**config.mk**
```make
export PLATFORM = asap7
export DESIGN_NAME = pdp_trace_encoder_flat
export DESIGN_NICKNAME = d
export VERILOG_FILES = /design/src/rtl/pdp_trace_encoder_if.sv /design/src/rtl/pdp_trace_encoder.sv /design/src/flat_wrapper.sv
export SDC_FILE = /design/constraint.sdc
export NUM_CORES = 1
export LEC_CHECK = 0
export BUFFER_PORTS_ARGS = -buffer_cell BUFx2_ASAP7_75t_R
export CAP_MARGIN = 10
export CORE_MARGIN = 1
export CORE_UTILIZATION = 55
export CORNER = TC
export CTS_CLUSTER_SIZE = 20
export DETAILED_ROUTE_END_ITERATION = 6
export PLACE_DENSITY = 0.77
export SYNTH_ARGS = -nofsm -noshare
export SYNTH_HDL_FRONTEND = slang
export SYNTH_SLANG_ARGS = --single-unit
```
**constraint.sdc**
```tcl
# times in ps, capacitances in fF
create_clock -name clk -period 400 [get_ports clk]
set_input_delay 80 -clock clk [delete_from_list [all_inputs] [get_ports clk]]
set_output_delay 80 -clock clk [all_outputs]
set_load 1 [all_outputs]
```
**src/rtl/pdp_trace_encoder_if.sv**
```systemverilog
// ---------------------------------------------------------------------------
// pdp_trace_encoder_if
//
// Purpose: bundles the two streams that pass through the trace encoder.
//   - Access side: memory-access events coming from the PDP-11 CPU model.
//   - Trace side: encoded trace words going to the trace-file writer.
//
// Signals:
//   acc_valid    access event present this cycle
//   acc_type     0 = data read, 1 = data write, 2 = instruction fetch, 3 = reserved
//   acc_addr     byte address of the access
//   acc_byte     1 = byte access, 0 = word access
//   trace_valid  trace_word holds an unconsumed entry
//   trace_ready  downstream accepts trace_word this cycle
//   trace_word   {type[1:0], addr[15:0]}
//
// Modports:
//   master  the environment: drives accesses and trace_ready
//   slave   the encoder: consumes accesses, produces trace words
// ---------------------------------------------------------------------------
interface pdp_trace_encoder_if;
    logic        acc_valid;
    logic [1:0]  acc_type;
    logic [15:0] acc_addr;
    logic        acc_byte;
    logic        trace_valid;
    logic        trace_ready;
    logic [17:0] trace_word;

    modport master (
        output acc_valid,
        output acc_type,
        output acc_addr,
        output acc_byte,
        output trace_ready,
        input  trace_valid,
        input  trace_word
    );

    modport slave (
        input  acc_valid,
        input  acc_type,
        input  acc_addr,
        input  acc_byte,
        input  trace_ready,
        output trace_valid,
        output trace_word
    );
endinterface

```
**src/rtl/pdp_trace_encoder.sv**
```systemverilog
// ---------------------------------------------------------------------------
// pdp_trace_encoder
//
// Purpose: captures PDP-11 memory-access events (data read, data write,
// instruction fetch), encodes each as an 18-bit trace word
// {type[1:0], addr[15:0]}, buffers the words in a show-ahead FIFO and hands
// them to the trace-file writer one per valid/ready handshake. Word accesses
// to odd addresses and the reserved access type are rejected and flagged.
// Per-type statistics count every access that enters the FIFO.
//
// Parameters:
//   DEPTH   FIFO entries, power of two, 2..64
//   CNT_W   width of each statistics counter
//
// Ports:
//   clk         system clock, all state updates on the rising edge
//   rst_n       asynchronous active-low reset
//   bus         pdp_trace_encoder_if.slave (access stream in, trace stream out)
//   fifo_level  current number of buffered entries
//   overflow    sticky, a legal access was dropped because the FIFO was full
//   odd_err     one-cycle pulse after an illegal access
//   stat_clr    synchronous clear of the counters and overflow
//   rd_count    accepted data reads (saturating)
//   wr_count    accepted data writes (saturating)
//   if_count    accepted instruction fetches (saturating)
// ---------------------------------------------------------------------------
module pdp_trace_encoder #(
    parameter int DEPTH = 8,
    parameter int CNT_W = 32
) (
    input  logic                     clk,
    input  logic                     rst_n,
    pdp_trace_encoder_if.slave       bus,
    output logic [$clog2(DEPTH):0]   fifo_level,
    output logic                     overflow,
    output logic                     odd_err,
    input  logic                     stat_clr,
    output logic [CNT_W-1:0]         rd_count,
    output logic [CNT_W-1:0]         wr_count,
    output logic [CNT_W-1:0]         if_count
);

    localparam int                 PTR_W    = $clog2(DEPTH);
    localparam logic [PTR_W:0]     FULL_LVL = (PTR_W + 1)'(DEPTH);
    localparam logic [CNT_W-1:0]   CNT_MAX  = '1;

    localparam logic [1:0] TYPE_READ  = 2'd0;
    localparam logic [1:0] TYPE_WRITE = 2'd1;
    localparam logic [1:0] TYPE_FETCH = 2'd2;
    localparam logic [1:0] TYPE_RSVD  = 2'd3;

    logic [17:0]      mem [DEPTH];
    logic [PTR_W-1:0] wr_ptr;
    logic [PTR_W-1:0] rd_ptr;
    logic [17:0]      last_word;

    logic legal;
    logic is_full;
    logic is_empty;
    logic do_pop;
    logic do_push;
    logic do_drop;

    // Classify the incoming access and decide what happens to it this cycle.
    // A full FIFO still accepts a push when the head is leaving in the same
    // cycle, because the pop frees exactly the slot the push needs.
    always_comb begin
        legal    = bus.acc_valid && (bus.acc_type != TYPE_RSVD)
                   && (bus.acc_byte || !bus.acc_addr[0]);
        is_full  = (fifo_level == FULL_LVL);
        is_empty = (fifo_level == '0);
        do_pop   = !is_empty && bus.trace_ready;
        do_push  = legal && (!is_full || do_pop);
        do_drop  = legal && is_full && !do_pop;
    end

    // Show-ahead output: the head entry is presented straight from storage.
    // When the FIFO runs dry the last consumed word is held so the downstream
    // side never sees stale storage contents. Every term here comes from a
    // register, so nothing on the access side reaches the trace side within
    // the same cycle.
    always_comb begin
        bus.trace_valid = !is_empty;
        bus.trace_word  = is_empty ? last_word : mem[rd_ptr];
    end

    // Entry storage. It is deliberately not reset: validity is tracked by
    // fifo_level, and the empty-case output comes from last_word.
    always_ff @(posedge clk) begin
        if (do_push) begin
            mem[wr_ptr] <= {bus.acc_type, bus.acc_addr};
        end
    end

    // Pointers, occupancy and the held copy of the last consumed word.
    // Pointers are exactly PTR_W bits wide, so they wrap modulo DEPTH on
    // their own; fifo_level carries the extra bit that tells full from empty.
    always_ff @(posedge clk or negedge rst_n) begin
        if (!rst_n) begin
            wr_ptr     <= '0;
            rd_ptr     <= '0;
            fifo_level <= '0;
            last_word  <= '0;
        end else begin
            if (do_push) begin
                wr_ptr <= wr_ptr + PTR_W'(1);
            end
            if (do_pop) begin
                rd_ptr    <= rd_ptr + PTR_W'(1);
                last_word <= mem[rd_ptr];
            end
            case ({do_push, do_pop})
                2'b10:   fifo_level <= fifo_level + (PTR_W + 1)'(1);
                2'b01:   fifo_level <= fifo_level - (PTR_W + 1)'(1);
                default: fifo_level <= fifo_level;
            endcase
        end
    end

    // Rejected-access pulse: high for exactly the cycle after an illegal
    // access, low otherwise.
    always_ff @(posedge clk or negedge rst_n) begin
        if (!rst_n) begin
            odd_err <= 1'b0;
        end else begin
            odd_err <= bus.acc_valid && !legal;
        end
    end

    // Sticky overflow flag. A clear in the same cycle as a drop wins, so the
    // flag only reflects drops that happen after the clear.
    always_ff @(posedge clk or negedge rst_n) begin
        if (!rst_n) begin
            overflow <= 1'b0;
        end else if (stat_clr) begin
            overflow <= 1'b0;
        end else if (do_drop) begin
            overflow <= 1'b1;
        end
    end

    // Saturating per-type statistics. Only accesses that actually enter the
    // FIFO are counted, so the counts match what the writer will log. A clear
    // coinciding with a push zeroes the counter; the entry is still enqueued.
    always_ff @(posedge clk or negedge rst_n) begin
        if (!rst_n) begin
            rd_count <= '0;
            wr_count <= '0;
            if_count <= '0;
        end else if (stat_clr) begin
            rd_count <= '0;
            wr_count <= '0;
            if_count <= '0;
        end else if (do_push) begin
            case (bus.acc_type)
                TYPE_READ: begin
                    if (rd_count != CNT_MAX) begin
                        rd_count <= rd_count + CNT_W'(1);
                    end
                end
                TYPE_WRITE: begin
                    if (wr_count != CNT_MAX) begin
                        wr_count <= wr_count + CNT_W'(1);
                    end
                end
                TYPE_FETCH: begin
                    if (if_count != CNT_MAX) begin
                        if_count <= if_count + CNT_W'(1);
                    end
                end
                default: begin
                    rd_count <= rd_count;
                end
            endcase
        end
    end

endmodule

```
**src/flat_wrapper.sv**
```systemverilog
// flat-port wrapper written by rule: the top's interface ports become plain ports
module pdp_trace_encoder_flat 
#(
    parameter int DEPTH = 8,
    parameter int CNT_W = 32
)
  (clk, rst_n, fifo_level, overflow, odd_err, stat_clr, rd_count, wr_count, if_count, bus_acc_valid, bus_acc_type, bus_acc_addr, bus_acc_byte, bus_trace_ready, bus_trace_valid, bus_trace_word);
  pdp_trace_encoder_if bus_i ();
  input  logic clk;
  input  logic rst_n;
  output logic [$clog2(DEPTH):0] fifo_level;
  output logic overflow;
  output logic odd_err;
  input  logic stat_clr;
  output logic [CNT_W-1:0] rd_count;
  output logic [CNT_W-1:0] wr_count;
  output logic [CNT_W-1:0] if_count;
  input wire logic [$bits(bus_i.acc_valid)-1:0] bus_acc_valid;
  input wire logic [$bits(bus_i.acc_type)-1:0] bus_acc_type;
  input wire logic [$bits(bus_i.acc_addr)-1:0] bus_acc_addr;
  input wire logic [$bits(bus_i.acc_byte)-1:0] bus_acc_byte;
  input wire logic [$bits(bus_i.trace_ready)-1:0] bus_trace_ready;
  output wire logic [$bits(bus_i.trace_valid)-1:0] bus_trace_valid;
  output wire logic [$bits(bus_i.trace_word)-1:0] bus_trace_word;
  assign bus_i.acc_valid = bus_acc_valid;
  assign bus_i.acc_type = bus_acc_type;
  assign bus_i.acc_addr = bus_acc_addr;
  assign bus_i.acc_byte = bus_acc_byte;
  assign bus_i.trace_ready = bus_trace_ready;
  assign bus_trace_valid = bus_i.trace_valid;
  assign bus_trace_word = bus_i.trace_word;
  pdp_trace_encoder #(.DEPTH(DEPTH), .CNT_W(CNT_W)) u_core (.clk(clk), .rst_n(rst_n), .bus(bus_i), .fifo_level(fifo_level), .overflow(overflow), .odd_err(odd_err), .stat_clr(stat_clr), .rd_count(rd_count), .wr_count(wr_count), .if_count(if_count));
endmodule
```
== After elaboration in Yosys (flattened, before gate mapping) ==
Memory sizes are Yosys's and may differ from the RTL's.
Cells that the tools add are included.
Word-level totals
  bits in registers: 126
  memories kept: 1
  bits of input ports: 24
  memory bits (read-only): 0
  logic and storage cells: 72
  bits in latches: 0
  RAM bits: 144
  output and inout bits: 121
Cells by class
  equal/unequal tests: 9
  order comparisons: 0
  reductions and logical operators: 28
  divide/modulo/power cells: 0
  bitwise gates (word level): 0
  shifts and indexed selects: 0
  $mul: 0
  add/subtract/negate cells: 7
  multiplexer cells: 18
Memories
  u_core.mem: depth 8, width 18, rd ports 1, clocked after Yosys merged registers in 0, write ports 1, RTL line pdp_trace_encoder.sv:52  | logic [17:0] mem [DEPTH];
Operators with widths (count)
  $mux 32: 12
  $add 32x1->32 const B: 3
  $ne 32x32->1 const B: 3
  $mux 18: 1
  $reduce_bool 2->1: 9
  $reduce_and 3->1: 3
  $pmux 4 s2: 1
  $logic_and 1x1->1: 7
  $add 3x1->3 const B: 2
  $logic_not 1->1: 5
  $add 4x1->4 const B: 1
  $eq 2x1->1 const B: 2
  $eq 2x2->1 const B: 2
  $eq 4x4->1 const B: 1
  $logic_not 4->1: 1
  $mux 1: 4
  $sub 4x1->4 const B: 1
  $logic_not 2->1: 1
  $logic_or 1x1->1: 2
  $ne 2x2->1 const B: 1

== Longest topological paths before layout ==
Gate-level depths: netlist of run 1.
  depth after elaboration: 7
  gate-level depth with buffers: 9
  gate-level depth less buffers: 8

== Worst setup path after synthesis of run 1 ==
Ideal clock, no wire load.
  path type: input -> register
  from: input port bus_acc_addr[0]
  to: memory u_core.mem[7][4]
  required time: 381.8 ps
  library setup time: 18.2 ps
  arrival time: 336.2 ps
  buffers on the path: 3
  setup slack: 45.6 ps
  stages: 8
  cell sequence: BUFx2 AO221x1 OR3x1 OR3x1 BUFx2 BUFx2 NAND2x1 OA21x2
Between the ends
  word-level cells in the longest chain between the ends: 6
RTL lines
  from (decl): RTL line flat_wrapper.sv:20  | input wire logic [$bits(bus_i.acc_addr)-1:0] bus_acc_addr;
  $logic_not 1->1: RTL line pdp_trace_encoder.sv:69  | && (bus.acc_byte || !bus.acc_addr[0]);
  $logic_or 1x1->1: RTL line pdp_trace_encoder.sv:69
  $logic_and 1x1->1: RTL line pdp_trace_encoder.sv:69
  $logic_and 1x1->1: RTL line pdp_trace_encoder.sv:73  | do_push = legal && (!is_full || do_pop);
  $mux 1: RTL line pdp_trace_encoder.sv:90  | if (do_push) begin
  $mux 1 (not written as such): RTL line pdp_trace_encoder.sv:91  | mem[wr_ptr] <= {bus.acc_type, bus.acc_addr};
  to (decl): RTL line pdp_trace_encoder.sv:52
Every way passes these cells.

== Final worst setup path of run 1 ==
  from: register u_core.rd_ptr[0]
  to: output port bus_trace_word[6]
Between the ends
  word-level cells in the longest chain between the ends: 2
RTL lines
  from (decl): RTL line pdp_trace_encoder.sv:54  | logic [PTR_W-1:0] rd_ptr;
  from (signal assigned): RTL line pdp_trace_encoder.sv:109  | rd_ptr <= rd_ptr + PTR_W'(1);
  $mem_v2 8x18
  $mux 18: RTL line pdp_trace_encoder.sv:84  | bus.trace_word = is_empty ? last_word : mem[rd_ptr];
  to (decl): RTL line flat_wrapper.sv:24  | output wire logic [$bits(bus_i.trace_word)-1:0] bus_trace_word;
Every way passes these cells.

==> run_results.csv, run 1 <==
group,metric,value,unit
global_route,grt_pass1_vias,13026,
floorplan,ios,145,
place,dp_cells,1881,
global_route,grt_max_degree,53,
detailed_routing,dr.first_iter.drc_count,343,
yosys,synth_commonest_cells,"NAND2x1 (181), INVx1 (177), DFFHQNx1 (144)",
yosys,yosys_warnings,1,
power_and_ir_drop,p_leak,187,nW
yosys,synth-main-ff-cell,"DFFHQNx1",
job,max_cap_violations,0,
sta,period_minus_slack,439,ps
status,status,"finished, violations left",
yosys,yosysTopAreaCellShare,23.7,%
hold_path,hp-class,"input port to async pin",
sta,skew,8.95,ps
layout,seqCellArea,89.8,sq um
layout,diodes,0,
layout,nets,1819,
layout,multiInputGateArea,96.7,sq um
detailed_routing,num_vias,14543,
yosys,ys_seq_area_share,44.6,%
place,pre_cts_slack,24.4,ps
clock_network,cts_sinks,270,
power_and_ir_drop,fin_total_pwr,3.56,mW
sta,layout_setup_ws,-38.6,ps
clock_network,insertion_delay,98,ps
critical_path,required,320,ps
global_route,grt_use_total,11.2,%
sta,worst_pin_slew,186,ps
yosys,yosys.area.top_type,"DFFASRHQNx1",
clock_network,cts_buffers,34,
critical_path,critical_path_class,"flip-flop to primary output",
sta,finalCritPeriodShare,110,%
detailed_routing,firstDrtPassIters,4,
floorplan,die_h,21.1,microns
detailed_routing,wirelength,4230,microns
sta,setup_violations,18,
critical_path,end_kind,"primary output",
global_route,grt_pass1_wl,6670,microns
yosys,avgSynthCellArea,0.133,sq um
clock_network,cts_tree,"built",
clock_network,root_buffer,"BUFx4",
floorplan,start_util,55.8,%
sta,rsz0062_at_grt,"true",
floorplan,fp-row-count,70,
layout,drive_above_1_share,32.6,%
floorplan,chipWidth,21.1,microns
yosys,synth_cells,1513,
floorplan,core,360,sq um
detailed_routing,wl_per_cell,2.16,microns
critical_path,path_cells,"BUFx6f > BUFx10 > NAND2x1 > OA211x2 > OR3x1 > OA21x2 > AO21x1 > BUFx3",
status,failed_checks,"negative setup slack",
critical_path,slowest_delay,58,ps
place,gp_congestion,0.598,
sta,maxSlewViolCount,0,
yosys,synth_area_leaders,"DFFASRHQNx1 (24%), DFFHQNx1 (21%), NAND2x1 (7.9%)",
critical_path,cp_max_fo,8,
yosys,yosysUniqueCellTypes,33,
yosys,syn_area,201,sq um
yosys,async_flop_share,46.7,%
sta,hold_ws,5.43,ps
global_route,grt_remaining_overflow,0,
critical_path,cp.arrival,359,ps
detailed_routing,postRouteAntennaNets,0,
layout,synthToLayoutAreaGrowth,15.5,%
detailed_routing,viasPerCell,7.42,
sta,hold_viol,0,
clock_network,cts.path.max_buffers,3,
clock_network,ctsHtreeMaxLevel,2,
critical_path,crit_path_top_delay_cell,"DFFASRHQNx1",
clock_network,cts_hold_buf,0,
sta,relSlewSlack,42.0,%
place,dp_hpwl,2810,microns
power_and_ir_drop,p_per_area,15300,nW/um^2
detailed_routing,drc,0,
critical_path,start_kind,"flip-flop",
power_and_ir_drop,ir_drop,5.60,mV
layout,finalNonFillerCells,1960,
place,port_buffers,144,
sta,fmax,2280,MHz
yosys,yosysMostFrequentCell,"NAND2x1",
layout,n_fill_cell,1854,
floorplan,dieArea,446,sq um
clock_network,clk_pin_slew_worst_paths,16,ps
yosys,ys_seq_elements,270,
-- through the flow --
step / utilization, % / instance area, sq um / TNS (ps)
after CTS: 64.4 / 232 / -634
after global placement: 60.9 / 220 / 0
final: 64.5 / 232 / -628
after detailed placement: 60.9 / 220 / 0
after global routing: 64.5 / 232 / -855
after floorplan: - / 207 / 0
-- per-layer routing --
layer,wire length [microns],track usage [%],vias to the layer above
M7,0,0,-
M2,1570,26.9,7964
M4,458,2.47,126
M3,2090,22.9,954
M6,0,0,0
M5,111,2.27,0
M1,-,-,5499
-- worst max-delay path, delay by kind of cell, from the launching register on --
kind / cells / cell delay, ps
AOI/OAI and AO/OA: 3 / 81
buffers and inverters: 3 / 79
DFF: 1 / 58
and+or+nand+nor: 2 / 39
-- cell families (layout without fill, tap and decap cells) --
logic type      Yosys count  after routing  synth area share, %
buf+inv                 270            452                 7.33
xor+xnor                 34             34                 2.71
fa+ha+maj                 1              1                0.101
flops                   270            270                 44.6
simple gates            556            556                 25.3
compound gates          381            381                 20.0
other cells               1            126               0.0217
-- report_power, final --
part,leakage (nW),internal (mW),switching [mW]
clock,11.9,0.414,0.289
combinational,123,0.873,0.655
sequential,51.8,1.13,0.203
-- flip-flops by register name (all words and copies together) (netlist names) --
name / cells
u_core.wr_count: 32
u_core.wr_ptr: 3
u_core.last_word: 18
u_core.rd_ptr: 3
u_core.odd_err: 1
u_core.mem: 144
u_core.if_count: 32
u_core.fifo_level: 4
u_core.rd_count: 32
u_core.overflow: 1
-- cells in the final DEF (no fill, tap or decap), drive strengths merged, types with 8 or more instances in the layout --
master	synthesis	routed
OA211	70	70
AO21	111	111
XNOR2	34	34
DFFASRHQN	126	126
OR2	35	35
DFFHQN	144	144
AND2	36	36
AND4	13	13
OA21	134	134
AND3	43	43
AOI211	8	8
BUF	93	274
OR5	15	15
AOI21	12	12
NOR2	105	105
OAI21	39	39
NOR3	8	8
NAND2	182	182
OR4	52	52
INV	177	177
TIEHI	1	126
OR3	62	62
-- final timing paths --
kind	end	cells past startpoint	slack [ps]	startpoint
min in group clk	u_core.odd_err	2	6	bus_acc_valid
worst max-delay path	bus_trace_word[6]	8	-39	u_core.rd_ptr[0]
worst min register to register	u_core.if_count[31]	1	62	u_core.if_count[31]
worst min-delay path	u_core.fifo_level[3]	1	5	rst_n
worst max register to register	u_core.wr_count[30]	6	16	u_core.wr_count[2]
max in group asynchronous	u_core.rd_count[6]	2	271	rst_n
-- what timing repair did --
action	in CTS	in global routing
setup buffers	11	0
gates resized for setup	48	10
endpoints found under the setup margin	18	19
pin swaps	0	1
cloned	5	1
endpoints found under the hold margin	0	0
-- area by class of cell --
type | instances | area share (%)
multi-input combinational | 972 | 41.6
timing repair buffer | 213 | 8.29
clock buffer | 61 | 3.83
tie | 126 | 2.37
clock inverter | 1 | 0.151
sequential | 270 | 38.6
inverter | 177 | 3.37
tap | 140 | 1.76
Note: power is estimated with default switching activity, not from simulation.
==> run 2: changes to the inputs <==
Settings changed: PLACE_DENSITY 0.77 to 0.79.
Clock period 400 ps to 525 ps, I/O delays scaled along.
==> run_results.csv, run 2 (same netlist as run 1, synthesis figures left out) <==
group,metric,value,unit
critical_path,end_kind,"primary output",
critical_path,cp_max_fo,41,
floorplan,chipWidth,21.1,microns
power_and_ir_drop,seq_power_share,39.6,%
detailed_routing,drc,0,
power_and_ir_drop,fin_total_pwr,2.56,mW
layout,mostFrequentLayoutCells,"NAND2x1 (181), INVx1 (176), BUFx2 (158), DFFHQNx1 (144), OA21x2 (134)",
global_route,grt_use_total,10.8,%
hold_path,hp-class,"input port to async pin",
place,dp_hpwl,2770,microns
clock_network,insertion_delay,95,ps
floorplan,ios,145,
sta,layout_setup_ws,10.9,ps
global_route,grt_pass1_wl,6450,microns
detailed_routing,postRouteAntennaNets,0,
sta,rsz0062_at_grt,"true",
layout,largest_register,"u_core.mem",
critical_path,critical_path_class,"flip-flop to primary output",
critical_path,rrSetupSlack,115,ps
global_route,grt_max_degree,84,
power_and_ir_drop,p_leak,173,nW
floorplan,core,360,sq um
global_route,grt_pass1_vias,12797,
critical_path,rr_endpoint,"u_core.wr_count[16]",
critical_path,start_kind,"flip-flop",
layout,diodes,0,
clock_network,root_buffer,"BUFx4",
detailed_routing,wl_per_cell,2.15,microns
global_route,grt_remaining_overflow,0,
floorplan,fp-row-count,70,
power_and_ir_drop,p_per_area,11400,nW/um^2
critical_path,required,420,ps
sta,hold_ws,26.1,ps
power_and_ir_drop,ir_drop,3.66,mV
detailed_routing,wirelength,4110,microns
clock_network,cts_buffers,34,
clock_network,cts_sinks,270,
detailed_routing,viasPerCell,7.57,
sta,maxSlewViolCount,0,
sta,skew,7.70,ps
floorplan,start_util,55.8,%
sta,finalCritPeriodShare,97.9,%
sta,setup-tns-final,0,ps
layout,synthToLayoutAreaGrowth,11.6,%
clock_network,clk_pin_slew_worst_paths,16,ps
layout,nets,1773,
sta,period_minus_slack,514,ps
clock_network,ctsHtreeMaxLevel,2,
detailed_routing,dr.first_iter.drc_count,295,
layout,largest_register_ffs,144,
job,max_cap_violations,0,
layout,fin_util,62.3,%
power_and_ir_drop,clkPwrFrac,18.8,%
floorplan,dieArea,446,sq um
power_and_ir_drop,power_switching,0.844,mW
clock_network,cts.path.max_buffers,3,
layout,layout_commonest_cell,"NAND2x1",
sta,fmax,1950,MHz
layout,drive_above_1_share,30.5,%
detailed_routing,num_vias,14456,
critical_path,reg2reg_depth,6,
place,port_buffers,144,
status,status,"finished, final reports clean",
power_and_ir_drop,p_int,1.72,mW
sta,worst_pin_slew,183,ps
floorplan,die_h,21.1,microns
place,pre_cts_slack,105,ps
critical_path,cp.arrival,409,ps
critical_path,r2r-start,"u_core.wr_count[10]",
detailed_routing,firstDrtPassIters,4,
power_and_ir_drop,share_comb_of_total_power,41.6,%
sta,setup_violations,0,
place,gp_congestion,0.598,
sta,hold_viol,0,
clock_network,cts_tree,"built",
sta,relSlewSlack,42.7,%
power_and_ir_drop,power.share.switching,32.9,%
[run 2: cell types whose count changed in the layout (fill, tap and decap cells not counted), moves of 2 or more]
cell     before  now
BUFx3        53   18
BUFx6f       15    5
BUFx12f       7    0
BUFx2       151  158
BUFx10        4    1
BUFx4         7    5
INVx1       174  176
INVx3         1    3
[run 2: cell type report]
class	instances	area, sq um
Tap cell	140	4.08
Sequential cell	270	89.8
Timing Repair Buffer	167	12.9
Clock buffer	54	7.64
Fill cell	1860	136
Tie cell	126	5.51
Multi-Input combinational cell	972	96.7
Inverter	177	7.76
Clock inverter	3	0.219
[run 2: worst max-delay path by stage]
stage / startpoint / endpoint / slack, ps / cells after the start
4_1_cts: u_core.rd_ptr[1] / bus_trace_word[4] / 3 / 8
5_1_grt: u_core.rd_ptr[1] / bus_trace_word[4] / -5 / 8
3_5_place_dp: bus_acc_type[0] / u_core.mem[7][8] / 105 / 7
6_report: u_core.rd_ptr[1] / bus_trace_word[10] / 11 / 8
2_1_floorplan: bus_acc_addr[0] / u_core.mem[7][4] / 146 / 8
3_3_place_gp: u_core.rd_ptr[1] / bus_trace_word[4] / 108 / 8
[run 2: stage by stage]
| stage | std cells | instance area [sq um] |
|---|---|---|
| 2_1_floorplan | 1638 | 207 |
| 3_3_place_gp | 1852 | 217 |
| 3_5_place_dp | 1852 | 217 |
| 4_1_cts | 1909 | 224 |
| 5_1_grt | 1909 | 225 |
| 6_report | 1909 | 225 |
[run 2: per-layer routing]
metal	GRT usage, %	wire [microns]
M6	0	0
M3	21.8	2000
M5	2.42	122
M2	26.0	1550
M4	2.44	433
M7	0	0
[run 2: power groups by stage]
| stage | sequential, mW | clock [mW] | combinational (mW) |
|---|---|---|---|
| after global placement | 1.03 | 0 | 1.05 |
| after floorplan | 1.01 | 0 | 0.917 |
| after global routing | 1.03 | 0.504 | 1.12 |
| after CTS | 1.02 | 0.484 | 1.07 |
| after detailed placement | 1.03 | 0 | 1.06 |
| final | 1.02 | 0.482 | 1.07 |
[run 2: timing repair]
item | 4_1_cts | 5_1_grt
setup endpoints to repair | 0 | 15
resized for setup | 0 | 2
setup buffers | 0 | 0
hold buffers | 0 | 0
[run 2: critical path, stage by stage (launching register included)]
cell	delay, ps
DFFASRHQNx1	63
BUFx10	38
INVx1	18
BUFx3	39
OA211x2	51
OR3x1	29
OA21x2	21
AO21x1	25
BUFx2	23
==> run 3: changes to the inputs <==
Settings changed: CORE_MARGIN 1 to 1.2.
==> run_results.csv, run 3 (same netlist as run 1, synthesis figures left out) <==
group,metric,value,unit
clock_network,root_buffer,"BUFx4",
detailed_routing,routed-wl-m4,489,microns
place,dp_cells,1853,
place,dp_hpwl,2840,microns
power_and_ir_drop,p_int,1.76,mW
sta,layout_setup_ws,15.5,ps
layout,largest_register_ffs,144,
power_and_ir_drop,power_switching,0.851,mW
clock_network,insertion_delay,96,ps
clock_network,cts_tree,"built",
sta,setup_violations,0,
critical_path,cp.arrival,405,ps
layout,layout_commonest_cell,"NAND2x1",
power_and_ir_drop,p_leak,175,nW
floorplan,die_h,21.5,microns
critical_path,start_kind,"flip-flop",
place,gp_congestion,0.588,
sta,fmax,1960,MHz
power_and_ir_drop,clkPwrFrac,20.2,%
global_route,grt_use_total,10.8,%
sta,worst_pin_slew,231,ps
detailed_routing,wirelength,4220,microns
critical_path,path_cells,"BUFx6f > NAND2x1 > OA211x2 > OR3x1 > OA21x2 > AO21x1 > BUFx2",
critical_path,slowest_delay,62,ps
layout,diodes,0,
layout,finalNonFillerCells,1915,
sta,hold_viol,0,
place,pre_cts_slack,106,ps
sta,finalCritPeriodShare,97.1,%
critical_path,critical_path_class,"flip-flop to primary output",
detailed_routing,wl_per_cell,2.20,microns
power_and_ir_drop,seq_power_share,38.9,%
floorplan,fp-row-count,70,
place,port_buffers,144,
layout,synthToLayoutAreaGrowth,12.2,%
clock_network,cts_hold_buf,0,
critical_path,required,420,ps
status,status,"finished, final reports clean",
detailed_routing,num_vias,14390,
layout,drive_above_1_share,30.8,%
global_route,grt_max_degree,84,
detailed_routing,m3_length,2040,microns
detailed_routing,m2Wirelength,1560,microns
clock_network,cts_buffers,34,
detailed_routing,dr.first_iter.drc_count,381,
sta,relSlewSlack,27.7,%
power_and_ir_drop,share_comb_of_total_power,40.9,%
sta,rsz0062_at_grt,"false",
sta,skew,7.99,ps
critical_path,end_kind,"primary output",
detailed_routing,postRouteAntennaNets,0,
floorplan,dieArea,463,sq um
detailed_routing,viasPerCell,7.51,
critical_path,cp_max_fo,83,
detailed_routing,firstDrtPassIters,4,
critical_path,crit_path_top_delay_cell,"DFFASRHQNx1",
hold_path,hp-class,"input port to flip-flop",
floorplan,start_util,55.8,%
clock_network,cts_sinks,270,
sta,maxSlewViolCount,0,
hold_path,hold_path_depth,2,
sta,period_minus_slack,510,ps
global_route,grt_remaining_overflow,0,
layout,nets,1774,
sta,setup-tns-final,0,ps
clock_network,clk_pin_slew_worst_paths,15,ps
job,max_cap_violations,0,
clock_network,cts.path.max_buffers,3,
global_route,grt_pass1_wl,6610,microns
critical_path,reg2reg_depth,6,
layout,mostFrequentLayoutCells,"NAND2x1 (181), INVx1 (175), BUFx2 (158), DFFHQNx1 (144), OA21x2 (134)",
power_and_ir_drop,p_per_area,11600,nW/um^2
power_and_ir_drop,ir_drop,3.98,mV
power_and_ir_drop,power.share.switching,32.6,%
floorplan,chipWidth,21.5,microns
floorplan,core,360,sq um
clock_network,ctsHtreeMaxLevel,2,
layout,largest_register,"u_core.mem",
global_route,grt_pass1_vias,12949,
detailed_routing,drc,0,
floorplan,ios,145,
-- run 3: cell types whose count changed in the layout (fill, tap and decap cells not counted) --
cell / delta
BUFx24: +1
BUFx3: -2
BUFx4: +3
BUFx4f: +2
BUFx6f: +3
BUFx8: +1
INVx1: -1
INVx2: +1
INVx3: -2
-- run 3: power groups by stage --
stage	combinational, mW	clock [mW]	sequential, mW
floorplan	0.917	0	1.01
CTS	1.07	0.531	1.02
global route	1.12	0.551	1.03
global placement	1.05	0	1.03
finish	1.07	0.527	1.02
detailed placement	1.06	0	1.03
-- run 3: worst max-delay path: cells and delay by family, from the launching register on --
kind                   cells  cell delay (ps)
buffers and inverters      2               78
and+or+nand+nor            2               49
AOI/OAI and AO/OA          3               86
DFF                        1               62
-- run 3: timing repair --
item	4_1_cts	5_1_grt
resized for setup	0	3
endpoints found under the hold margin	0	0
endpoints found under the setup margin	0	7
setup buffers	0	0
-- run 3: final cells by class --
cell class | instances | area, sq um
Multi-Input combinational cell | 972 | 96.7
Fill cell | 1865 | 134
Timing Repair Buffer | 168 | 13.2
Tap cell | 140 | 4.08
Clock buffer | 61 | 8.79
Inverter | 177 | 7.77
Tie cell | 126 | 5.51
Sequential cell | 270 | 89.8
Clock inverter | 1 | 0.0729
-- run 3: per-layer routing --
metal	GRT usage, %	part of all wire (%)	vias to the layer above
M7	0	0	-
M6	0	0	0
M5	2.31	2.9	2
M4	2.56	12	133
M3	21.8	48	916
M2	26.2	37	7930
M1	-	-	5409
-- run 3: stage by stage --
| step | area [sq um] | power [mW] | util [%] | hold slack [ps] |
|---|---|---|---|---|
| 2_1_floorplan | 207 | 1.93 | - | 59.0 |
| 3_3_place_gp | 217 | 2.08 | 60.2 | 61.5 |
| 3_5_place_dp | 217 | 2.10 | 60.2 | 61.7 |
| 4_1_cts | 226 | 2.62 | 62.7 | 32.1 |
| 5_1_grt | 226 | 2.70 | 62.7 | 29.8 |
| 6_report | 226 | 2.61 | 62.7 | 35.9 |
-- run 3: path summary, 6_finish.rpt --
| path | slack [ps] | endpoint | start |
|---|---|---|---|
| hold / removal | 36 | u_core.odd_err | bus_acc_valid |
| hold reg to reg | 62 | u_core.if_count[29] | u_core.if_count[29] |
| max in group asynchronous | 364 | u_core.wr_ptr[2] | rst_n |
| setup / recovery | 15 | bus_trace_word[14] | u_core.rd_ptr[1] |
| setup reg to reg | 115 | u_core.wr_count[30] | u_core.wr_count[10] |
| min in group asynchronous | 37 | u_core.if_count[6] | rst_n |
